This design was run with modified .lib files in place of the original ASAP7 PDK's. Gate delays, capacitances and power were changed (see the excerpt below), so these are not the results of the original ASAP7. The PDK's .lef, .gds and wire RC files are unchanged.

--- config.mk ---
export PLATFORM = asap7
export DESIGN_NAME = key_entry_ctrl
export DESIGN_NICKNAME = d
export VERILOG_FILES = /design/src/rtl/alarm_clock_pkg.sv /design/src/rtl/key_timeout_timer.sv /design/src/rtl/key_entry_ctrl.sv
export SDC_FILE = /design/constraint.sdc
export NUM_CORES = 1
export LEC_CHECK = 0
export BC_NLDM_LIB_FILES = /design/modified/asap7sc7p5t_AO_RVT_FF_nldm_211120.lib /design/modified/asap7sc7p5t_INVBUF_RVT_FF_nldm_220122.lib /design/modified/asap7sc7p5t_OA_RVT_FF_nldm_211120.lib /design/modified/asap7sc7p5t_SIMPLE_RVT_FF_nldm_211120.lib /design/modified/asap7sc7p5t_SEQ_RVT_FF_nldm_220123.lib
export BUFFER_PORTS_ARGS = -buffer_cell BUFx2_ASAP7_75t_R
export CAP_MARGIN = 20
export CORE_ASPECT_RATIO = 0.6
export CORE_MARGIN = 1.5
export CORE_UTILIZATION = 57
export CORNER = BC
export CTS_CLUSTER_DIAMETER = 25
export DETAILED_ROUTE_END_ITERATION = 16
export GPL_TIMING_DRIVEN = 0
export PLACE_DENSITY = 0.81
export SKIP_CTS_REPAIR_TIMING = 1
export SLEW_MARGIN = 20
export SYNTH_ARGS = -nofsm -noshare
export SYNTH_HDL_FRONTEND = slang
export SYNTH_HIERARCHICAL = 1
export SYNTH_MINIMUM_KEEP_SIZE = 0
export SYNTH_SLANG_ARGS = --single-unit
--- constraint.sdc ---
# times in ps, capacitances in fF
create_clock -name clock -period 158 [get_ports clock]
set_input_delay 0 -clock clock [delete_from_list [all_inputs] [get_ports clock]]
set_output_delay 0 -clock clock [all_outputs]
set_load 1 [all_outputs]
--- src/rtl/alarm_clock_pkg.sv ---
// Shared constants, state encoding and time range check for the keypad entry path.
package alarm_clock_pkg;

    localparam logic [3:0] KEY_CLEAR  = 4'hA;
    localparam logic [3:0] KEY_BKSP   = 4'hB;
    localparam logic [3:0] MAX_DIGIT  = 4'd9;
    localparam logic [3:0] MAX_MS_HR  = 4'd2;
    localparam logic [7:0] MAX_HR     = 8'd23;
    localparam logic [3:0] MAX_MS_MIN = 4'd5;

    typedef enum logic [1:0] {
        ST_IDLE  = 2'd0,
        ST_ENTRY = 2'd1,
        ST_FULL  = 2'd2,
        ST_ERROR = 2'd3
    } key_state_e;

    function automatic logic is_digit(input logic [3:0] code);
        return (code <= MAX_DIGIT);
    endfunction

    // HH:MM in BCD digits; hours are checked as a full decimal value, not per digit.
    function automatic logic time_is_valid(input logic [3:0] ms_hr,
                                           input logic [3:0] ls_hr,
                                           input logic [3:0] ms_min,
                                           input logic [3:0] ls_min);
        logic [7:0] hours;
        hours = ({4'd0, ms_hr} * 8'd10) + {4'd0, ls_hr};
        return (ms_hr <= MAX_MS_HR) && (hours <= MAX_HR) && (ls_hr <= MAX_DIGIT) &&
               (ms_min <= MAX_MS_MIN) && (ls_min <= MAX_DIGIT);
    endfunction

endpackage

--- src/rtl/key_timeout_timer.sv ---
// Idle timeout: down-counter of one_second ticks, reloaded on clear or while disabled,
// with a combinational expire pulse on the terminal tick.
module key_timeout_timer #(
    parameter int TIMEOUT_SEC = 10
) (
    input  logic clock,
    input  logic reset_n,
    input  logic tick,
    input  logic enable,
    input  logic clear,
    output logic expire
);

    localparam int CW = $clog2(TIMEOUT_SEC + 1);
    localparam logic [CW-1:0] LOAD_VAL = CW'(TIMEOUT_SEC);

    logic [CW-1:0] remain;
    logic          terminal;

    assign terminal = (remain <= CW'(1));
    // A clear in the same cycle as the final tick suppresses the expiry.
    assign expire   = enable && !clear && tick && terminal;

    always_ff @(posedge clock or negedge reset_n) begin
        if (!reset_n) begin
            remain <= '0;
        end else if (clear || !enable) begin
            remain <= LOAD_VAL;
        end else if (tick) begin
            if (terminal)
                remain <= LOAD_VAL;
            else
                remain <= remain - CW'(1);
        end
    end

endmodule

--- src/rtl/key_entry_ctrl.sv ---
// Keypad entry controller: shifts digits into HH:MM, range-checks and strobes alarm/time loads.
// Optional KEY_ENTRY_BACKSPACE_EN enables the backspace key in ENTRY/FULL.
//
//  state    | meaning
//  ---------+---------------------------------------------------------------
//  ST_IDLE  | no entry in progress, buffer zero, display shows normal time
//  ST_ENTRY | 1-3 digits entered
//  ST_FULL  | 4 digits entered, waiting for a commit button (or commit pending)
//  ST_ERROR | commit of an out-of-range time, buffer held until any key
module key_entry_ctrl
    import alarm_clock_pkg::*;
#(
    parameter int TIMEOUT_SEC = 10
) (
    input  logic       clock,
    input  logic       reset_n,
    input  logic       one_second,
    input  logic [3:0] key,
    input  logic       key_valid,
    input  logic       alarm_button,
    input  logic       time_button,
    output logic [3:0] key_ms_hr,
    output logic [3:0] key_ls_hr,
    output logic [3:0] key_ms_min,
    output logic [3:0] key_ls_min,
    output logic       show_new_time,
    output logic       load_alarm,
    output logic       load_new_time,
    output logic       entry_error
);

    key_state_e state;
    logic [2:0] count;
    logic       commit_pend;
    logic       timer_en;
    logic       timer_expire;
    logic       buf_valid;
    logic       key_digit;
    logic       any_button;

    assign timer_en   = (state != ST_IDLE);
    assign buf_valid  = time_is_valid(key_ms_hr, key_ls_hr, key_ms_min, key_ls_min);
    assign key_digit  = is_digit(key);
    assign any_button = alarm_button || time_button;

    key_timeout_timer #(.TIMEOUT_SEC(TIMEOUT_SEC)) u_timer (
        .clock   (clock),
        .reset_n (reset_n),
        .tick    (one_second),
        .enable  (timer_en),
        .clear   (key_valid),
        .expire  (timer_expire)
    );

    always_ff @(posedge clock or negedge reset_n) begin
        if (!reset_n) begin
            state         <= ST_IDLE;
            count         <= 3'd0;
            commit_pend   <= 1'b0;
            key_ms_hr     <= 4'd0;
            key_ls_hr     <= 4'd0;
            key_ms_min    <= 4'd0;
            key_ls_min    <= 4'd0;
            show_new_time <= 1'b0;
            load_alarm    <= 1'b0;
            load_new_time <= 1'b0;
            entry_error   <= 1'b0;
        end else begin
            load_alarm    <= 1'b0;
            load_new_time <= 1'b0;
            if (commit_pend) begin
                // Strobe cycle is over; the consumer has latched the buffer.
                commit_pend   <= 1'b0;
                state         <= ST_IDLE;
                count         <= 3'd0;
                key_ms_hr     <= 4'd0;
                key_ls_hr     <= 4'd0;
                key_ms_min    <= 4'd0;
                key_ls_min    <= 4'd0;
                show_new_time <= 1'b0;
            end else if (state == ST_FULL && any_button) begin
                if (buf_valid) begin
                    load_alarm    <= alarm_button;
                    load_new_time <= !alarm_button;
                    commit_pend   <= 1'b1;
                end else begin
                    state       <= ST_ERROR;
                    entry_error <= 1'b1;
                end
            end else if (key_valid) begin
                case (state)
                    ST_IDLE: begin
                        if (key_digit) begin
                            key_ms_hr     <= key_ls_hr;
                            key_ls_hr     <= key_ms_min;
                            key_ms_min    <= key_ls_min;
                            key_ls_min    <= key;
                            count         <= 3'd1;
                            state         <= ST_ENTRY;
                            show_new_time <= 1'b1;
                        end
                    end
                    ST_ENTRY, ST_FULL: begin
                        if (key == KEY_CLEAR) begin
                            state         <= ST_IDLE;
                            count         <= 3'd0;
                            key_ms_hr     <= 4'd0;
                            key_ls_hr     <= 4'd0;
                            key_ms_min    <= 4'd0;
                            key_ls_min    <= 4'd0;
                            show_new_time <= 1'b0;
                        end else if (key_digit && count < 3'd4) begin
                            key_ms_hr  <= key_ls_hr;
                            key_ls_hr  <= key_ms_min;
                            key_ms_min <= key_ls_min;
                            key_ls_min <= key;
                            count      <= count + 3'd1;
                            state      <= (count == 3'd3) ? ST_FULL : ST_ENTRY;
`ifdef KEY_ENTRY_BACKSPACE_EN
                        end else if (key == KEY_BKSP) begin
                            key_ms_hr  <= 4'd0;
                            key_ls_hr  <= key_ms_hr;
                            key_ms_min <= key_ls_hr;
                            key_ls_min <= key_ms_min;
                            count      <= count - 3'd1;
                            if (count == 3'd1) begin
                                state         <= ST_IDLE;
                                show_new_time <= 1'b0;
                            end else begin
                                state <= ST_ENTRY;
                            end
`endif
                        end
                    end
                    default: begin
                        // ST_ERROR: any key abandons the bad entry; a digit starts a new one.
                        entry_error <= 1'b0;
                        key_ms_hr   <= 4'd0;
                        key_ls_hr   <= 4'd0;
                        key_ms_min  <= 4'd0;
                        if (key_digit) begin
                            key_ls_min    <= key;
                            count         <= 3'd1;
                            state         <= ST_ENTRY;
                            show_new_time <= 1'b1;
                        end else begin
                            key_ls_min    <= 4'd0;
                            count         <= 3'd0;
                            state         <= ST_IDLE;
                            show_new_time <= 1'b0;
                        end
                    end
                endcase
            end else if (timer_expire) begin
                state         <= ST_IDLE;
                count         <= 3'd0;
                key_ms_hr     <= 4'd0;
                key_ls_hr     <= 4'd0;
                key_ms_min    <= 4'd0;
                key_ls_min    <= 4'd0;
                show_new_time <= 1'b0;
                entry_error   <= 1'b0;
            end
        end
    end

endmodule

--- asap7_excerpts/config.mk ---
# Some lines of asap7/config.mk
# A value set with ?= is a default, which the design's own settings replace.
export DONT_USE_CELLS          = *x1p*_ASAP7* *xp*_ASAP7*
export DONT_USE_CELLS          += SDF* ICG*
export PLACE_DENSITY ?= 0.60
export MIN_ROUTING_LAYER       ?= M2
export MIN_CLK_ROUTING_LAYER   ?= M4
export MAX_ROUTING_LAYER       ?= M7
--- asap7_excerpts/tech.lef ---
# Some lines of asap7/lef/asap7_tech_1x_201209.lef
LAYER M1
  TYPE ROUTING ;
  DIRECTION VERTICAL ;
  PITCH 0.036 ;
  WIDTH 0.018 ;
END M1
LAYER M2
  TYPE ROUTING ;
  DIRECTION HORIZONTAL ;
  WIDTH 0.018 ;
  PITCH 0.045 0.036 ;
END M2
LAYER M3
  TYPE ROUTING ;
  DIRECTION VERTICAL ;
  PITCH 0.036 ;
  WIDTH 0.018 ;
END M3
LAYER M4
  TYPE ROUTING ;
  DIRECTION HORIZONTAL ;
  PITCH 0.048 ;
  WIDTH 0.024 ;
END M4
LAYER M5
  TYPE ROUTING ;
  DIRECTION VERTICAL ;
  PITCH 0.048 ;
  WIDTH 0.024 ;
END M5
LAYER M6
  TYPE ROUTING ;
  DIRECTION HORIZONTAL ;
  PITCH 0.064 ;
  WIDTH 0.032 ;
END M6
LAYER M7
  TYPE ROUTING ;
  DIRECTION VERTICAL ;
  PITCH 0.064 ;
  WIDTH 0.032 ;
  TYPE ROUTING ;
  DIRECTION VERTICAL ;
END M7
# Some lines of asap7/lef/asap7sc7p5t_28_R_1x_220121a.lef
SITE asap7sc7p5t
  CLASS CORE ;
  SIZE 0.054 BY 0.270 ;
END asap7sc7p5t
--- asap7_excerpts/setRC.tcl ---
# Some lines of asap7/setRC.tcl
# Resistance in kohm and capacitance in fF, per um of wire. Final timing uses extracted values instead.
set_layer_rc -layer M2 -resistance 4.62311E-02 -capacitance 1.84542E-01
set_layer_rc -layer M3 -resistance 3.63251E-02 -capacitance 1.53955E-01
set_layer_rc -layer M4 -resistance 2.03083E-02 -capacitance 1.89434E-01
set_layer_rc -layer M5 -resistance 1.93005E-02 -capacitance 1.71593E-01
set_layer_rc -layer M6 -resistance 1.18619E-02 -capacitance 1.76146E-01
set_layer_rc -layer M7 -resistance 1.25311E-02 -capacitance 1.47030E-01
set_wire_rc -signal -resistance 3.23151E-02 -capacitance 1.73323E-01
set_wire_rc -clock -resistance 5.13971E-02 -capacitance 1.44549E-01
--- asap7_excerpts/modified/cells.lib ---
/* modified .lib (not the original values) */
/* Excerpt of the modified library that the flow read. Cells: for some kinds of gate, the type with
   the most instances after synthesis (run 1). It also covers part of the worst setup path after
   synthesis (run 1). Delay tables are given for some arcs of that path, cut to the rows and columns
   near its slews and loads. Of an arc's conditions, only those that set its delay on the path are
   kept. The other tables are samples, cut to their first index points. All files have the units and
   conditions of the first. Other cells, attributes and tables are omitted. */
/* /design/modified/asap7sc7p5t_AO_RVT_FF_nldm_211120.lib (modified) */
library (asap7sc7p5t_AO_RVT_FF_nldm_211120) {
  delay_model : table_lookup;
  capacitive_load_unit (1,ff);
  leakage_power_unit : "1pW";
  time_unit : "1ps";
  voltage_unit : "1V";
  nom_voltage : 0.77;
  lu_table_template (delay_template_7x7_x1) {
    variable_1 : input_net_transition;
    variable_2 : total_output_net_capacitance;
  }
  cell (AO21x1_ASAP7_75t_R) {
    area : 0.08748;
    leakage_power () {
      value : 74.6337;
    }
    pin (Y) {
      direction : output;
      function : "(A1 * A2) + (B)";
    }
    pin (A1) {
      direction : input;
      capacitance : 0.682009;
    }
    pin (A2) {
      direction : input;
      capacitance : 0.69759;
    }
    pin (B) {
      direction : input;
      capacitance : 0.697909;
    }
  }
  cell (AOI21x1_ASAP7_75t_R) {
    area : 0.11664;
    pin (Y) {
      direction : output;
      function : "(!A1 * !B) + (!A2 * !B)";
      timing () {
        related_pin : "B";
        timing_sense : negative_unate;
        timing_type : combinational;
        when : "(A1 * !A2)";
        cell_rise (delay_template_7x7_x1) {
          index_1 ("5, 10");
          index_2 ("2.88, 5.76");
          values ( \
            "7.67282, 11.9302", \
            "8.52536, 12.8036" \
          );
        }
      }
    }
    pin (A1) {
      direction : input;
      capacitance : 1.36377;
    }
    pin (A2) {
      direction : input;
      capacitance : 1.19875;
    }
    pin (B) {
      direction : input;
      capacitance : 1.36578;
    }
  }
}
/* /design/modified/asap7sc7p5t_INVBUF_RVT_FF_nldm_220122.lib (modified) */
library (asap7sc7p5t_INVBUF_RVT_FF_nldm_211120) {
  lu_table_template (delay_template_7x7_x1) {
    variable_1 : input_net_transition;
    variable_2 : total_output_net_capacitance;
  }
  power_lut_template (power_template_7x7_x1) {
    variable_1 : input_transition_time;
    variable_2 : total_output_net_capacitance;
  }
  cell (BUFx6f_ASAP7_75t_R) {
    area : 0.1458;
    leakage_power () {
      value : 153.949;
    }
    pin (Y) {
      direction : output;
      function : "A";
      timing () {
        related_pin : "A";
        timing_sense : positive_unate;
        timing_type : combinational;
        cell_rise (delay_template_7x7_x1) {
          index_1 ("10, 20");
          index_2 ("2.88, 5.76, 11.52");
          values ( \
            "7.27046, 8.23382, 9.89366", \
            "8.71553, 9.69006, 11.3571" \
          );
        }
      }
    }
    pin (A) {
      direction : input;
      capacitance : 1.62646;
    }
  }
  cell (INVx1_ASAP7_75t_R) {
    area : 0.04374;
    leakage_power () {
      value : 18.9174;
    }
    pin (Y) {
      direction : output;
      function : "!A";
      internal_power () {
        related_pin : "A";
        rise_power (power_template_7x7_x1) {
          index_1 ("5, 10, 20");
          index_2 ("0.72, 1.44, 2.88");
          values ( \
            "0.190459, 0.196155, 0.200829", \
            "0.183379, 0.186808, 0.190277", \
            "0.185852, 0.187192, 0.188309" \
          );
        }
      }
    }
    pin (A) {
      direction : input;
      capacitance : 0.752088;
    }
  }
  cell (INVx5_ASAP7_75t_R) {
    area : 0.10206;
    pin (Y) {
      direction : output;
      function : "!A";
      timing () {
        related_pin : "A";
        timing_sense : negative_unate;
        timing_type : combinational;
        cell_rise (delay_template_7x7_x1) {
          index_1 ("5, 10");
          index_2 ("2.88, 5.76");
          values ( \
            "3.73073, 5.0009", \
            "4.76013, 6.33053" \
          );
        }
      }
    }
    pin (A) {
      direction : input;
      capacitance : 3.55126;
    }
  }
}
/* /design/modified/asap7sc7p5t_OA_RVT_FF_nldm_211120.lib (modified) */
library (asap7sc7p5t_OA_RVT_FF_nldm_211120) {
  lu_table_template (delay_template_7x7_x1) {
    variable_1 : input_net_transition;
    variable_2 : total_output_net_capacitance;
  }
  power_lut_template (power_template_7x7_x1) {
    variable_1 : input_transition_time;
    variable_2 : total_output_net_capacitance;
  }
  cell (OA21x2_ASAP7_75t_R) {
    area : 0.10206;
    pin (Y) {
      direction : output;
      function : "(A1 * B) + (A2 * B)";
      timing () {
        related_pin : "A2";
        timing_sense : positive_unate;
        timing_type : combinational;
        cell_fall (delay_template_7x7_x1) {
          index_1 ("5, 10");
          index_2 ("2.88, 5.76, 11.52");
          values ( \
            "13.1755, 15.9796, 20.9034", \
            "14.0909, 16.8924, 21.8185" \
          );
        }
      }
    }
    pin (A1) {
      direction : input;
      capacitance : 0.599806;
    }
    pin (A2) {
      direction : input;
      capacitance : 0.629035;
    }
    pin (B) {
      direction : input;
      capacitance : 0.617231;
    }
  }
  cell (OAI22x1_ASAP7_75t_R) {
    area : 0.1458;
    leakage_power () {
      value : 61.2398;
    }
    pin (Y) {
      direction : output;
      function : "(!A1 * !A2) + (!B1 * !B2)";
      internal_power () {
        related_pin : "B2";
        when : "(!A1 * A2 * !B1)";
        rise_power (power_template_7x7_x1) {
          index_1 ("5, 10, 20");
          index_2 ("0.72, 1.44, 2.88");
          values ( \
            "0.554501, 0.555973, 0.559506", \
            "0.544999, 0.545454, 0.55166", \
            "0.543285, 0.544387, 0.541919" \
          );
        }
      }
    }
    pin (A1) {
      direction : input;
      capacitance : 1.16171;
    }
    pin (A2) {
      direction : input;
      capacitance : 1.29513;
    }
    pin (B1) {
      direction : input;
      capacitance : 1.07126;
    }
    pin (B2) {
      direction : input;
      capacitance : 1.21178;
    }
  }
}
/* /design/modified/asap7sc7p5t_SIMPLE_RVT_FF_nldm_211120.lib (modified) */
library (asap7sc7p5t_SIMPLE_RVT_FF_nldm_250407) {
  lu_table_template (delay_template_7x7) {
    variable_1 : input_net_transition;
    variable_2 : total_output_net_capacitance;
  }
  cell (AND2x4_ASAP7_75t_R) {
    area : 0.1458;
    pin (Y) {
      direction : output;
      function : "(A * B)";
      timing () {
        related_pin : "A";
        timing_sense : positive_unate;
        timing_type : combinational;
        cell_fall (delay_template_7x7) {
          index_1 ("5, 10, 20");
          index_2 ("2.88, 5.76");
          values ( \
            "7.70683, 8.91162", \
            "8.62402, 9.82908", \
            "10.4078, 11.6119" \
          );
        }
      }
    }
    pin (A) {
      direction : input;
      capacitance : 1.51191;
    }
    pin (B) {
      direction : input;
      capacitance : 1.45698;
    }
  }
  cell (AND3x1_ASAP7_75t_R) {
    area : 0.08748;
    cell_leakage_power : 63.8375;
    leakage_power () {
      value : 63.8375;
    }
    pin (Y) {
      direction : output;
      function : "(A * B * C)";
    }
    pin (A) {
      direction : input;
      capacitance : 0.875451;
    }
    pin (B) {
      direction : input;
      capacitance : 0.820679;
    }
    pin (C) {
      direction : input;
      capacitance : 0.864859;
    }
  }
  cell (MAJx2_ASAP7_75t_R) {
    area : 0.13122;
    cell_leakage_power : 64.8677;
    leakage_power () {
      value : 64.8677;
    }
    pin (Y) {
      direction : output;
      function : "(A * B) + (A * C) + (B * C)";
      timing () {
        related_pin : "A";
        timing_sense : positive_unate;
        timing_type : combinational;
        cell_rise (delay_template_7x7) {
          index_1 ("5, 10, 20");
          index_2 ("1.44, 2.88, 5.76");
          values ( \
            "12.5593, 14.5024, 17.8265", \
            "13.6509, 15.591, 18.907", \
            "15.8102, 17.7445, 21.0527" \
          );
        }
      }
    }
    pin (A) {
      direction : input;
      capacitance : 0.81851;
    }
    pin (B) {
      direction : input;
      capacitance : 1.55087;
    }
    pin (C) {
      direction : input;
      capacitance : 1.33555;
    }
  }
  cell (NAND3x1_ASAP7_75t_R) {
    area : 0.16038;
    cell_leakage_power : 51.3066;
    leakage_power () {
      value : 51.3066;
    }
    pin (Y) {
      direction : output;
      function : "(!A) + (!B) + (!C)";
      timing () {
        related_pin : "A";
        timing_sense : negative_unate;
        timing_type : combinational;
        cell_rise (delay_template_7x7) {
          index_1 ("5, 10");
          index_2 ("0.72, 1.44, 2.88");
          values ( \
            "5.27591, 6.87219, 9.89114", \
            "6.45945, 8.01738, 11.0387" \
          );
        }
      }
    }
    pin (A) {
      direction : input;
      capacitance : 1.69061;
    }
    pin (B) {
      direction : input;
      capacitance : 1.64453;
    }
    pin (C) {
      direction : input;
      capacitance : 1.58676;
    }
  }
  cell (NOR2x1_ASAP7_75t_R) {
    area : 0.08748;
    cell_leakage_power : 42.2031;
    leakage_power () {
      value : 42.2031;
    }
    pin (Y) {
      direction : output;
      function : "(!A * !B)";
      timing () {
        related_pin : "A";
        timing_sense : negative_unate;
        timing_type : combinational;
        cell_rise (delay_template_7x7) {
          index_1 ("5, 10, 20");
          index_2 ("2.88, 5.76");
          values ( \
            "7.88357, 12.5389", \
            "8.71057, 13.3808", \
            "10.2133, 14.9272" \
          );
        }
      }
    }
    pin (A) {
      direction : input;
      capacitance : 1.42717;
    }
    pin (B) {
      direction : input;
      capacitance : 1.44649;
    }
  }
  cell (OR4x1_ASAP7_75t_R) {
    area : 0.10206;
    cell_leakage_power : 32.7792;
    leakage_power () {
      value : 32.7792;
    }
    pin (Y) {
      direction : output;
      function : "(A) + (B) + (C) + (D)";
      timing () {
        related_pin : "A";
        timing_sense : positive_unate;
        timing_type : combinational;
        cell_rise (delay_template_7x7) {
          index_1 ("5, 10");
          index_2 ("0.72, 1.44");
          values ( \
            "5.23593, 6.31701", \
            "5.98406, 7.06644" \
          );
        }
      }
    }
    pin (A) {
      direction : input;
      capacitance : 0.84744;
    }
    pin (B) {
      direction : input;
      capacitance : 0.791602;
    }
    pin (C) {
      direction : input;
      capacitance : 0.789911;
    }
    pin (D) {
      direction : input;
      capacitance : 0.813271;
    }
  }
  cell (TIEHIx1_ASAP7_75t_R) {
    area : 0.04374;
    cell_leakage_power : 0.795658;
    leakage_power () {
      value : 0.795658;
    }
    pin (H) {
      direction : output;
      function : "1";
    }
  }
  cell (XNOR2x2_ASAP7_75t_R) {
    area : 0.16038;
    cell_leakage_power : 135.841;
    leakage_power () {
      value : 135.841;
    }
    pin (Y) {
      direction : output;
      function : "(A * B) + (!A * !B)";
      timing () {
        related_pin : "A";
        timing_sense : non_unate;
        timing_type : combinational;
        cell_rise (delay_template_7x7) {
          index_1 ("5, 10");
          index_2 ("1.44, 2.88, 5.76");
          values ( \
            "15.1368, 16.792, 19.7637", \
            "15.9802, 17.6394, 20.608" \
          );
        }
      }
    }
    pin (A) {
      direction : input;
      capacitance : 1.41773;
    }
    pin (B) {
      direction : input;
      capacitance : 1.32879;
    }
  }
}
/* /design/modified/asap7sc7p5t_SEQ_RVT_FF_nldm_220123.lib (modified) */
library (asap7sc7p5t_SEQ_RVT_FF_nldm_220123) {
  lu_table_template (delay_template_7x7) {
    variable_1 : input_net_transition;
    variable_2 : total_output_net_capacitance;
  }
  power_lut_template (passive_power_template_7x1) {
    variable_1 : input_transition_time;
  }
  cell (DFFASRHQNx1_ASAP7_75t_R) {
    area : 0.37908;
    leakage_power () {
      value : 135.376;
    }
    pin (QN) {
      direction : output;
      function : "IQN";
      timing () {
        related_pin : "CLK";
        timing_sense : non_unate;
        timing_type : rising_edge;
        cell_fall (delay_template_7x7) {
          index_1 ("5, 10");
          index_2 ("0.72, 1.44, 2.88");
          values ( \
            "25.5657, 28.3085, 32.7296", \
            "26.6382, 29.3845, 33.8061" \
          );
        }
      }
    }
    pin (CLK) {
      direction : input;
      capacitance : 0.704413;
      internal_power () {
        when : "(!D * !RESETN * !SETN * !QN)";
        rise_power (passive_power_template_7x1) {
          index_1 ("5, 10");
          values ( \
            "0.52182, 0.51427" \
          );
        }
      }
    }
    pin (D) {
      direction : input;
      capacitance : 0.872801;
    }
    pin (RESETN) {
      direction : input;
      capacitance : 1.12407;
    }
    pin (SETN) {
      direction : input;
      capacitance : 1.63024;
    }
    ff (IQN,IQNN) {
      clear : "!SETN";
      clocked_on : "CLK";
      next_state : "!D";
      preset : "!RESETN";
    }
  }
}
The following results are with the modified .lib, not the original.
Cells and area after synthesis (run 1), for the excerpt's cell types
Instances and area: INVx1 (number 34, area 1.487 um^2); DFFASRHQNx1 (number 30, area 11.372 um^2); OAI22x1 (number 14, area 2.041 um^2); AO21x1 (number 12, area 1.050 um^2); AND3x1 (number 10, area 0.875 um^2); NOR2x1 (number 6, area 0.525 um^2); BUFx6f (number 5, area 0.729 um^2); AOI21x1 (number 5, area 0.583 um^2); OA21x2 (number 4, area 0.408 um^2); NAND3x1 (number 2, area 0.321 um^2); AND2x4 (number 2, area 0.292 um^2); OR4x1 (number 2, area 0.204 um^2); TIEHIx1 (number 2, area 0.087 um^2); XNOR2x2 (number 1, area 0.160 um^2); MAJx2 (number 1, area 0.131 um^2); INVx5 (number 1, area 0.102 um^2); types not in the excerpt (19) (number 37, area 4.476 um^2); all cells (number 168, area 24.844 um^2).

Cell delays on the worst setup path before layout (run 1)
No wires, ideal clock.

Path type: reg-to-reg. Clock arrival at the launching flip-flop: 0.0 ps.

Arc by arc: DFFASRHQNx1 (arc CLK to QN, transitions rise to fall, input transition 0.0 ps, load 1.62 fF, arc delay 27.8 ps); BUFx6f (arc A to Y, transitions fall to fall, input transition 14.0 ps, load 9.15 fF, arc delay 10.2 ps); AND2x4 (arc A to Y, transitions fall to fall, input transition 6.4 ps, load 4.24 fF, arc delay 8.5 ps); INVx5 (arc A to Y, transitions fall to rise, input transition 4.7 ps, load 1.63 fF, arc delay 3.1 ps); INVx1 (arc A to Y, transitions rise to fall, input transition 3.0 ps, load 2.27 fF, arc delay 6.1 ps); NOR2x1 (arc A to Y, transitions fall to rise, input transition 9.8 ps, load 3.69 fF, arc delay 10.0 ps); AND3x1 (arc C to Y, transitions rise to rise, input transition 15.5 ps, load 2.07 fF, arc delay 12.4 ps); OAI22x1 (arc A2 to Y, transitions rise to fall, input transition 9.2 ps, load 1.11 fF, arc delay 6.1 ps); OA21x2 (arc A2 to Y, transitions fall to fall, input transition 8.7 ps, load 3.51 fF, arc delay 14.5 ps); AOI21x1 (arc B to Y, transitions fall to rise, input transition 8.9 ps, load 4.98 fF, arc delay 11.5 ps); BUFx6f (arc A to Y, transitions rise to rise, input transition 19.7 ps, load 11.04 fF, arc delay 11.2 ps); AND4x1 (arc D to Y, transitions rise to rise, input transition 8.4 ps, load 0.69 fF, arc delay 11.8 ps); AO21x2 (arc B to Y, transitions rise to rise, input transition 5.5 ps, load 0.87 fF, arc delay 6.4 ps).

Arrival: 139.6 ps. Data required time: 147.9 ps. Setup slack: 8.3 ps.

The following results are with the modified .lib, not the original.
==> summary.txt, run 1 <==
Global route
  • Via count of the first global-routing pass: 1583
  • Grt ovf: 0
  • Global-route wire length before repair: 764 um
  • Overall Global Routing Usage: 0.0619
  • Largest net degree at the start of global routing: 31

Power and ir drop
  • Net switching power of the design: 666 uW
  • Max IR drop VDD: 14.5 mV
  • Combinational share of power: 0.517
  • Sequential fraction of design power: 0.365
  • Power density over the cells: 55500 nW/um^2
  • P_leak: 0.0106 uW
  • Switching power as a share of total power: 0.378
  • Share of total power in the clock network: 0.118
  • Cell internal pwr: 1100 uW

Synth
  • Number of different library cells in the post-synthesis netlist: 35
  • Area of the mapped netlist: 24.8 um^2
  • Yosys Warn Count: 33
  • Synthesized-area fraction occupied by and/or/nand/nor cells: 0.171
  • Largest family of logic cells by synthesized area: compound AO/OA/AOI/OAI gates
  • Number of storage elements in the synthesis netlist: 30
  • Post-synthesis compound-gate area fraction: 0.247
  • Arithmetic-cell share of the synthesized area counting full adders, half adders and majority gates: 0.00528
  • Post-synthesis sequential area ratio: 0.458
  • Xor/xnor cell area share of the yosys netlist: 0.00646
  • Ys async rst share: 1.00
  • Commonest register cell after synthesis: DFFASRHQNx1_ASAP7_75t_R
  • Syn Area/Cell: 0.148 um^2
  • Synthesized instance count: 168

Setup path
  • Arrival time of data at the critical path endpoint: 167 ps
  • Startpoint of the lowest-slack register-to-register path: state[0]
  • Critical path startpoint category: flop
  • Critical Path Sink Type: flop
  • Critical path origin: state[0]
  • Critical setup path kind: reg -> reg
  • Maximum fanout encountered on the critical timing path: 8
  • Required time reported for the critical path endpoint: 171 ps

Clock network
  • Clock-pin slew on the worst setup and hold paths: 15 ps
  • Htree depth: 2
  • TritonCTS clock tree: done
  • # clock sinks: 30
  • Clock latency at the later pin of the worst-skew pair: 23 ps
  • CTS buffer count: 5
  • Clock tree buffer depth: 2
  • Master cell of the clock root buffer: BUFx2_ASAP7_75t_R

Route
  • Amount of wire on M4 after detailed routing: 56 um
  • DRT Pass-1 Iters: 4
  • DR WL/cell: 1.69 um
  • DRC errors left: 0
  • Post-route antenna net violation count: 0
  • M3 wire length: 241 um
  • DR iter-0 viols: 32
  • Total number of vias: 1933
  • M2 WL: 183 um
  • Total Routed Length: 498 um
  • Vias per inst: 6.55

Place
  • GPL Wtd Cong: 0.534
  • Detailed placement HPWL: 366 um
  • Placed Cells: 261
  • I/O Buffers: 29
  • Post-Place Setup Slack: 0.200 ps

Cells and area
  • Most common cell after layout, fill and taps aside: BUFx2_ASAP7_75t_R
  • Count of non-filler cells in the finished layout: 295
  • ANT cells: 0
  • Signed area change from the synthesized netlist to the final layout: 27.9%
  • Highest-count cells in the layout ignoring fill and taps: BUFx2_ASAP7_75t_R, INVx1_ASAP7_75t_R, DFFASRHQNx1_ASAP7_75t_R, TIEHIx1_ASAP7_75t_R, OAI22x1_ASAP7_75t_R
  • Nets@finish: 268
  • Share of the core filled with cells: 0.771
  • Fraction of layout cells with a size suffix above 1: 0.367

Die
  • Placeable Area: 41.2 um^2
  • Placement row count: 18
  • Starting density of the core: 0.603
  • Area enclosed by the die boundary: 93.5 um^2
  • Die height: 8.11 um
  • I/O pins: 30
  • Horizontal die dimension: 11.5 um

Flow run
  • Max-capacitance violation count: 0

Timing
  • Upper clock frequency limit: 6.47 GHz
  • Max-slew violations: 0
  • Post-Route Hold Slack: 0.414 ps
  • RSZ-0062 raised after global routing: no
  • Tightest Pin Transition: 59.5 ps
  • Total negative setup slack: 0 ps
  • Final hold violation count: 0
  • Setup slack after layout: 3.42 ps
  • Clk_skew: 2.16 ps
  • Final period utilization: 0.978
  • Slew HR: 0.814
  • Final Critical Period: 155 ps
  • Endpoints failing setup: 0

Run status
  • Outcome: complete, no violations

Hold path
  • Type of the tightest min-delay check: in -> async
-- layer usage --
layer,share of wire,vias up,global-route usage
M2,0.37,1071,0.148
M6,0,0,0
M3,0.48,117,0.111
M7,0,-,0
M4,0.11,23,0.0270
M1,-,722,-
M5,0.034,0,0.0187
-- area by class of cell --
class	instances	area, um^2
Multi-Input combinational cell	94	10.7
Sequential cell	30	11.4
Buffer	7	1.11
Inverter	35	1.59
Tie cell	30	1.31
Clock buffer	6	0.437
Clock inverter	2	0.131
Timing Repair Buffer	55	4.08
Tap cell	36	1.05
Fill cell	224	9.43
-- sequential cells by signal, summed over array words and instances (netlist names) --
signal	cells
commit_pend	1
count	3
entry_error	1
key_ls_hr	4
key_ls_min	4
key_ms_hr	4
key_ms_min	4
load_alarm	1
load_new_time	1
show_new_time	1
state	2
u_timer/remain	4
-- critical path, stage by stage, from the launching register on --
cell	delay, ps
DFFASRHQNx1_ASAP7_75t_R	31
BUFx6f_ASAP7_75t_R	10
AND2x4_ASAP7_75t_R	9
INVx5_ASAP7_75t_R	3
INVx1_ASAP7_75t_R	7
NOR2x1_ASAP7_75t_R	7
AND3x1_ASAP7_75t_R	13
OAI22x1_ASAP7_75t_R	7
OA21x2_ASAP7_75t_R	13
AOI21x1_ASAP7_75t_R	13
BUFx6f_ASAP7_75t_R	10
AND4x1_ASAP7_75t_R	12
AO21x2_ASAP7_75t_R	7
-- cell families (layout without fill, tap and decap cells) --
kind of cell / Yosys count / after routing
fa+ha+maj: 1 / 1
buf+inv: 42 / 105
other cells: 2 / 30
compound gates: 51 / 51
simple gates: 41 / 41
xor+xnor: 1 / 1
flops: 30 / 30
-- power groups by stage --
stage | Clock (uW) | Sequential [uW] | Combinational, uW
final | 208 | 643 | 912
after global routing | 219 | 647 | 941
after floorplan | 0 | 642 | 697
after global placement | 0 | 650 | 834
after detailed placement | 0 | 652 | 844
after CTS | 209 | 642 | 847
-- synth_stat cells, drive strengths merged (2+ instances only) --
cell       instances  area share
NAND3              3       0.025
OR2                3       0.012
AO221              2       0.012
AO21              16       0.059
AO32               2      0.0094
AND3              12       0.043
BUF                7       0.045
AND4               6       0.025
NAND2              2      0.0070
OA21               4       0.016
DFFASRHQN         30        0.46
OAI21              3       0.014
NOR2               6       0.021
AND2               6       0.026
AOI21              5       0.023
INV               35       0.064
OR4                2      0.0082
TIEHI              2      0.0035
OAI22             14       0.082
-- worst paths after layout --
path / to / slack (ps) / depth (start not counted)
setup / recovery: key_ls_min[1] / 3 / 12
setup reg to reg: key_ls_min[1] / 3 / 12
max in group asynchronous: key_ls_hr[2] / 127 / 5
min in group clock: key_ls_min[0] / 2 / 5
hold reg to reg: key_ms_min[3] / 27 / 1
hold / removal: key_ls_min[2] / 0.4 / 4
-- through the flow --
step,cell area (um^2),power (uW)
finish,31.8,1760
detailed placement,29.2,1500
global route,31.8,1810
CTS,29.8,1700
floorplan,26.1,1340
global placement,29.2,1480
Power figures use the tool's default switching activity.
==> inputs of run 2 (changes only) <==
--- a/config.mk
+++ b/config.mk
@@ -16,6 +16,7 @@
 export DETAILED_ROUTE_END_ITERATION = 16
 export GPL_TIMING_DRIVEN = 0
 export PLACE_DENSITY = 0.81
+export SETUP_SLACK_MARGIN = 15.0
 export SKIP_CTS_REPAIR_TIMING = 1
 export SLEW_MARGIN = 20
 export SYNTH_ARGS = -nofsm -noshare
The following results are with the modified .lib, not the original.
==> run 2 against run 1 <==
  * Critical path depth is the same
  * Sequential power about the same
  * Via count rose by 5.2%
  * Fmax is 1.2% higher
  * Register-to-register slack gained 2 ps
  * Worst setup slack gained 1.9 ps
  * Power is 6.8% higher
  * Sequential cell count did not move
  * Design area is 3.9% higher
  * Die area is the same
  * Count of clock-buffer cells in the layout is the same
  * Hold slack better by 0.66 ps
  * Largest cell class unchanged
==> summary.txt, run 2 (synthesis results as in run 1) <==
Cells and area
  • Total area of multi-input combinational cells: 10.9 um^2 (was 10.7 um^2)
  • Register Area: 11.4 um^2 (unchanged)
  • Most common cell after layout, fill and taps aside: BUFx2_ASAP7_75t_R (unchanged)
  • Fillcell total: 183 (was 224)
  • Fraction of layout cells with a size suffix above 1: 0.404 (was 0.367)
  • Nets@finish: 279 (was 268)
  • Highest-count cells in the layout ignoring fill and taps: BUFx2_ASAP7_75t_R, INVx1_ASAP7_75t_R, DFFASRHQNx1_ASAP7_75t_R, TIEHIx1_ASAP7_75t_R (was BUFx2_ASAP7_75t_R, INVx1_ASAP7_75t_R, DFFASRHQNx1_ASAP7_75t_R, TIEHIx1_ASAP7_75t_R, OAI22x1_ASAP7_75t_R)
  • Signed area change from the synthesized netlist to the final layout: 32.8% (was 27.9%)
  • ANT cells: 0 (unchanged)

Die
  • Placement row count: 18 (unchanged)
  • I/O pins: 30 (unchanged)
  • Area enclosed by the die boundary: 93.5 um^2 (unchanged)
  • Die height: 8.11 um (unchanged)
  • Horizontal die dimension: 11.5 um (unchanged)
  • Placeable Area: 41.2 um^2 (unchanged)
  • Starting density of the core: 0.603 (unchanged)

Timing
  • Clk_skew: 2.16 ps (about the same)
  • Final hold violation count: 0 (unchanged)
  • Slew HR: 0.836 (was 0.814)
  • RSZ-0062 raised after global routing: yes (was no)
  • Endpoints failing setup: 0 (unchanged)
  • Final period utilization: 0.966 (was 0.978)
  • Tightest Pin Transition: 52.4 ps (was 59.5 ps)
  • Post-Route Hold Slack: 1.08 ps (was 0.414 ps)
  • Upper clock frequency limit: 6.55 GHz (was 6.47 GHz)
  • Final Critical Period: 153 ps (was 155 ps)
  • Total negative setup slack: 0 ps (unchanged)
  • Max-slew violations: 0 (unchanged)

Place
  • Detailed placement HPWL: 363 um (was 366 um)
  • GPL Wtd Cong: 0.522 (was 0.534)
  • I/O Buffers: 29 (unchanged)

Route
  • Vias per inst: 6.64 (was 6.55)
  • DR WL/cell: 1.74 um (was 1.69 um)
  • Post-route antenna net violation count: 0 (unchanged)
  • DRC errors left: 0 (unchanged)
  • Total Routed Length: 532 um (was 498 um)
  • DRT Pass-1 Iters: 3 (was 4)
  • DR iter-0 viols: 61 (was 32)
  • Total number of vias: 2033 (was 1933)

Hold path
  • Type of the tightest min-delay check: in -> reg (was in -> async)

Setup path
  • Critical path startpoint category: flop (unchanged)
  • Required time reported for the critical path endpoint: 170 ps (was 171 ps)
  • Critical Path Sink Type: flop (unchanged)
  • Maximum fanout encountered on the critical timing path: 7 (was 8)
  • Critical setup path kind: reg -> reg (unchanged)
  • Arrival time of data at the critical path endpoint: 165 ps (was 167 ps)

Global route
  • Grt ovf: 0 (unchanged)
  • Largest net degree at the start of global routing: 31 (unchanged)
  • Global-route wire length before repair: 779 um (was 764 um)
  • Overall Global Routing Usage: 0.0637 (was 0.0619)
  • Via count of the first global-routing pass: 1658 (was 1583)

Clock network
  • TritonCTS clock tree: done (unchanged)
  • Clock tree buffer depth: 2 (unchanged)
  • Clock-pin slew on the worst setup and hold paths: 16 ps (was 15 ps)
  • Htree depth: 2 (unchanged)
  • Master cell of the clock root buffer: BUFx2_ASAP7_75t_R (unchanged)
  • Clock latency at the later pin of the worst-skew pair: 23 ps (about the same)
  • # clock sinks: 30 (unchanged)
  • CTS buffer count: 5 (unchanged)

Flow run
  • Max-capacitance violation count: 0 (unchanged)

Power and ir drop
  • P_leak: 0.0113 uW (was 0.0106 uW)
  • Power density over the cells: 57100 nW/um^2 (was 55500 nW/um^2)
  • Max IR drop VDD: 15.0 mV (was 14.5 mV)
  • Pwr Total: 1880 uW (was 1760 uW)

Run status
  • Outcome: complete, no violations (unchanged)
[run 2: worst paths after layout]
check | slack [ps] | cells past startpoint | end | start
max in group asynchronous | 136 | 5 | u_timer/remain[3] | reset_n
min in group asynchronous | 4 | 5 | u_timer/remain[0] | reset_n
hold / removal | 1 | 5 | key_ls_min[0] | key[0]
hold reg to reg | 27 | 1 | key_ms_min[0] | key_ls_min[0]
setup reg to reg | 5 | 12 | key_ms_hr[1] | state[0]
setup / recovery | 5 | 12 | key_ms_hr[1] | state[0]
[run 2: final cells by class]
class / count / area share
flip-flops and latches: 30 / 0.345
repair buffers: 66 / 0.154
inverters: 35 / 0.0495
clock inverters: 2 / 0.00398
clock buffers: 6 / 0.0133
tie cells: 30 / 0.0398
plain buffers: 7 / 0.0336
multi-input cells: 94 / 0.329
well taps: 36 / 0.0318
[run 2: layer usage]
| metal | up-vias | GRT usage | routed length [um] |
|---|---|---|---|
| M1 | 744 | - | - |
| M2 | 1086 | 0.153 | 205 |
| M3 | 181 | 0.116 | 248 |
| M4 | 22 | 0.0253 | 62 |
| M5 | 0 | 0.0192 | 15 |
| M6 | 0 | 0 | 0 |
| M7 | - | 0 | 0 |
[run 2: worst max-delay path: stages, from the launching register on]
cell,delay [ps]
DFFASRHQNx1_ASAP7_75t_R,31
BUFx6f_ASAP7_75t_R,9
AND2x4_ASAP7_75t_R,9
INVx5_ASAP7_75t_R,4
INVx4_ASAP7_75t_R,4
NOR2x2_ASAP7_75t_R,6
AND3x4_ASAP7_75t_R,11
OAI22x1_ASAP7_75t_R,6
OA21x2_ASAP7_75t_R,14
AOI21x1_ASAP7_75t_R,13
NAND3x2_ASAP7_75t_R,11
BUFx6f_ASAP7_75t_R,9
OAI22x1_ASAP7_75t_R,7
[run 2: power by group]
group,switching [uW],leakage [uW],internal [uW],total [uW]
sequential,97.2,0.00227,546,643
clock,129,0.000201,79.0,208
combinational,473,0.00881,558,1030
total,699,0.0113,1180,1880
[run 2: through the flow]
stage	utilization	std cells	cell area [um^2]	worst slack (ps)
final	0.801	306	33.0	5.29
after global routing	0.801	306	33.0	1.03
after CTS	0.726	269	29.9	4.69
after detailed placement	0.712	261	29.3	6.97
after global placement	0.712	261	29.3	8.13
after floorplan	-	196	26.2	14.5
==> inputs of run 3 (changes only) <==
--- a/config.mk
+++ b/config.mk
@@ -10,12 +10,12 @@
 export CAP_MARGIN = 20
 export CORE_ASPECT_RATIO = 0.6
 export CORE_MARGIN = 1.5
-export CORE_UTILIZATION = 57
+export CORE_UTILIZATION = 45
 export CORNER = BC
 export CTS_CLUSTER_DIAMETER = 25
 export DETAILED_ROUTE_END_ITERATION = 16
 export GPL_TIMING_DRIVEN = 0
-export PLACE_DENSITY = 0.81
+export PLACE_DENSITY = 0.67
 export SETUP_SLACK_MARGIN = 15.0
 export SKIP_CTS_REPAIR_TIMING = 1
 export SLEW_MARGIN = 20
The following results are with the modified .lib, not the original.
==> run 3 against run 2 <==
  * Fmax grew 3.2%
  * Final cell count grew 0.98%
  * Hold slack gained 0.40 ps
  * Sequential power is essentially flat
  * Register-to-register slack gained 5 ps
  * Count of clock-buffer cells in the layout shrank 1
  * Worst setup slack gained 4.8 ps
  * Core utilization shrank 16 points
  * Clock skew grew 0.27 ps
  * Critical path depth grew 1
  * Sequential share of layout area shrank 0.26 points
  * Die area grew 18%
  * Critical endpoint is now key_ls_hr[2]
  * Largest cell class unchanged
  * Highest routed layer unchanged
==> summary.txt, run 3 (synthesis results as in run 1) <==
Die
  • I/O pins: 30 (unchanged)
  • Placement row count: 20 (was 18)
  • Placeable Area: 51.6 um^2 (was 41.2 um^2)
  • Starting density of the core: 0.481 (was 0.603)
  • Horizontal die dimension: 12.6 um (was 11.5 um)
  • Area enclosed by the die boundary: 110 um^2 (was 93.5 um^2)
  • Die height: 8.76 um (was 8.11 um)

Route
  • Total number of vias: 1950 (was 2033)
  • DR WL/cell: 1.69 um (was 1.74 um)
  • Total Routed Length: 522 um (was 532 um)
  • Vias per inst: 6.31 (was 6.64)
  • DR iter-0 viols: 50 (was 61)
  • DRC errors left: 0 (unchanged)
  • Post-route antenna net violation count: 0 (unchanged)
  • DRT Pass-1 Iters: 2 (was 3)

Place
  • Placed Cells: 265 (was 261)
  • Detailed placement HPWL: 378 um (was 363 um)
  • I/O Buffers: 29 (unchanged)
  • GPL Wtd Cong: 0.521 (was 0.522)

Setup path
  • Worst setup endpoint: key_ls_hr[2] (was key_ms_hr[1])
  • Maximum fanout encountered on the critical timing path: 6 (was 7)
  • Reg-to-reg endpoint: key_ls_hr[2] (was key_ms_hr[1])
  • R2R depth: 13 (was 12)
  • Startpoint of the lowest-slack register-to-register path: state[0] (unchanged)
  • Reg2reg setup slack: 10 ps (was 5 ps)
  • Required time reported for the critical path endpoint: 170 ps (about the same)
  • Critical setup path kind: reg -> reg (unchanged)
  • Arrival time of data at the critical path endpoint: 160 ps (was 165 ps)
  • Critical path origin: state[0] (unchanged)
  • Critical path startpoint category: flop (unchanged)
  • Critical Path Sink Type: flop (unchanged)

Power and ir drop
  • Max IR drop VDD: 18.3 mV (was 15.0 mV)
  • Power density over the cells: 57300 nW/um^2 (was 57100 nW/um^2)
  • P_leak: 0.0114 uW (was 0.0113 uW)

Timing
  • Final period utilization: 0.936 (was 0.966)
  • Final hold violation count: 0 (unchanged)
  • Slew HR: 0.831 (was 0.836)
  • Upper clock frequency limit: 6.76 GHz (was 6.55 GHz)
  • Max-slew violations: 0 (unchanged)
  • Clk_skew: 2.43 ps (was 2.16 ps)
  • RSZ-0062 raised after global routing: yes (unchanged)
  • Endpoints failing setup: 0 (unchanged)
  • Total negative setup slack: 0 ps (unchanged)
  • Tightest Pin Transition: 54.0 ps (was 52.4 ps)
  • Final Critical Period: 148 ps (was 153 ps)

Clock network
  • Clock latency at the later pin of the worst-skew pair: 23 ps (about the same)
  • Clock-pin slew on the worst setup and hold paths: 16 ps (about the same)
  • Clock tree buffer depth: 2 (unchanged)
  • TritonCTS clock tree: done (unchanged)
  • CTS buffer count: 5 (unchanged)
  • # clock sinks: 30 (unchanged)
  • Master cell of the clock root buffer: BUFx2_ASAP7_75t_R (unchanged)
  • Htree depth: 2 (unchanged)

Cells and area
  • Most common cell after layout, fill and taps aside: BUFx2_ASAP7_75t_R (unchanged)
  • Highest-count cells in the layout ignoring fill and taps: BUFx2_ASAP7_75t_R, INVx1_ASAP7_75t_R, DFFASRHQNx1_ASAP7_75t_R, TIEHIx1_ASAP7_75t_R, OAI22x1_ASAP7_75t_R (was BUFx2_ASAP7_75t_R, INVx1_ASAP7_75t_R, DFFASRHQNx1_ASAP7_75t_R, TIEHIx1_ASAP7_75t_R)
  • Signed area change from the synthesized netlist to the final layout: 33.8% (was 32.8%)
  • Nets@finish: 279 (unchanged)
  • Count of non-filler cells in the finished layout: 309 (was 306)
  • Fraction of layout cells with a size suffix above 1: 0.401 (was 0.404)
  • ANT cells: 0 (unchanged)

Global route
  • Grt ovf: 0 (unchanged)
  • Via count of the first global-routing pass: 1611 (was 1658)
  • M3 routing resource usage after global routing: 0.0960 (was 0.116)
  • Global routing M4 resource utilization: 0.0247 (was 0.0253)
  • Busiest grt layer: M2 (unchanged)
  • Overall Global Routing Usage: 0.0544 (was 0.0637)
  • M2 track utilization from global routing: 0.133 (was 0.153)
  • Global-route wire length before repair: 793 um (was 779 um)
  • Largest net degree at the start of global routing: 31 (unchanged)

Run status
  • Outcome: complete, no violations (unchanged)

Flow run
  • Max-capacitance violation count: 0 (unchanged)

Hold path
  • Hold_sp: key[0] (unchanged)
  • Type of the tightest min-delay check: in -> reg (unchanged)
-- run 3: cell count changes in the layout (fill, tap and decap cells not counted) --
cell and delta:
INVx4_ASAP7_75t_R +1, BUFx2_ASAP7_75t_R -2, BUFx3_ASAP7_75t_R -2, BUFx6f_ASAP7_75t_R +3, INVx3_ASAP7_75t_R -1
-- run 3: worst min-delay path by stage --
stage,endpoint,slack [ps],depth (start not counted)
finish,key_ls_min[0],1,5
global route,key_ls_min[0],0.6,5
global placement,load_alarm,6,2
detailed placement,load_alarm,6,2
floorplan,commit_pend,-12,0
CTS,load_alarm,-19,2
-- run 3: per-layer routing --
layer / routed length, um / vias up
M7: 0 / -
M4: 43 / 20
M1: - / 743
M2: 225 / 1095
M5: 15 / 0
M6: 0 / 0
M3: 238 / 92
-- run 3: layout make-up --
type / instances / area, um^2
fill: 299 / 18.4
timing repair buffer: 66 / 5.28
tie: 30 / 1.31
clock buffer: 5 / 0.365
sequential: 30 / 11.4
inverter: 35 / 1.63
clock inverter: 2 / 0.146
tap: 40 / 1.17
buffer: 7 / 1.11
multi-input combinational: 94 / 10.9
-- run 3: worst max-delay path: stages (launching register included) --
cell	delay, ps
DFFASRHQNx1_ASAP7_75t_R	31
BUFx6f_ASAP7_75t_R	9
AND2x4_ASAP7_75t_R	8
INVx5_ASAP7_75t_R	4
INVx4_ASAP7_75t_R	4
NOR2x2_ASAP7_75t_R	6
AND3x4_ASAP7_75t_R	11
OAI22x1_ASAP7_75t_R	6
OA21x2_ASAP7_75t_R	14
AOI21x1_ASAP7_75t_R	9
BUFx6f_ASAP7_75t_R	8
NAND3x2_ASAP7_75t_R	6
BUFx6f_ASAP7_75t_R	8
OAI22x1_ASAP7_75t_R	7
-- run 3: metrics by stage --
step | area [um^2] | total power [uW] | util | hold slack (ps) | setup slack [ps]
detailed placement | 29.5 | 1510 | 0.571 | 6.35 | 7.68
finish | 33.2 | 1900 | 0.644 | 1.48 | 10.1
global placement | 29.5 | 1500 | 0.571 | 6.11 | 8.46
CTS | 30.0 | 1700 | 0.581 | -18.8 | 4.64
global route | 33.2 | 1960 | 0.644 | 0.626 | 5.37
floorplan | 26.2 | 1350 | - | -11.8 | 14.5
-- run 3: where the power goes --
group | internal (uW) | switching [uW] | total, uW
logic | 588 | 474 | 1060
clock network | 68.6 | 129 | 198
registers | 546 | 98.3 | 644
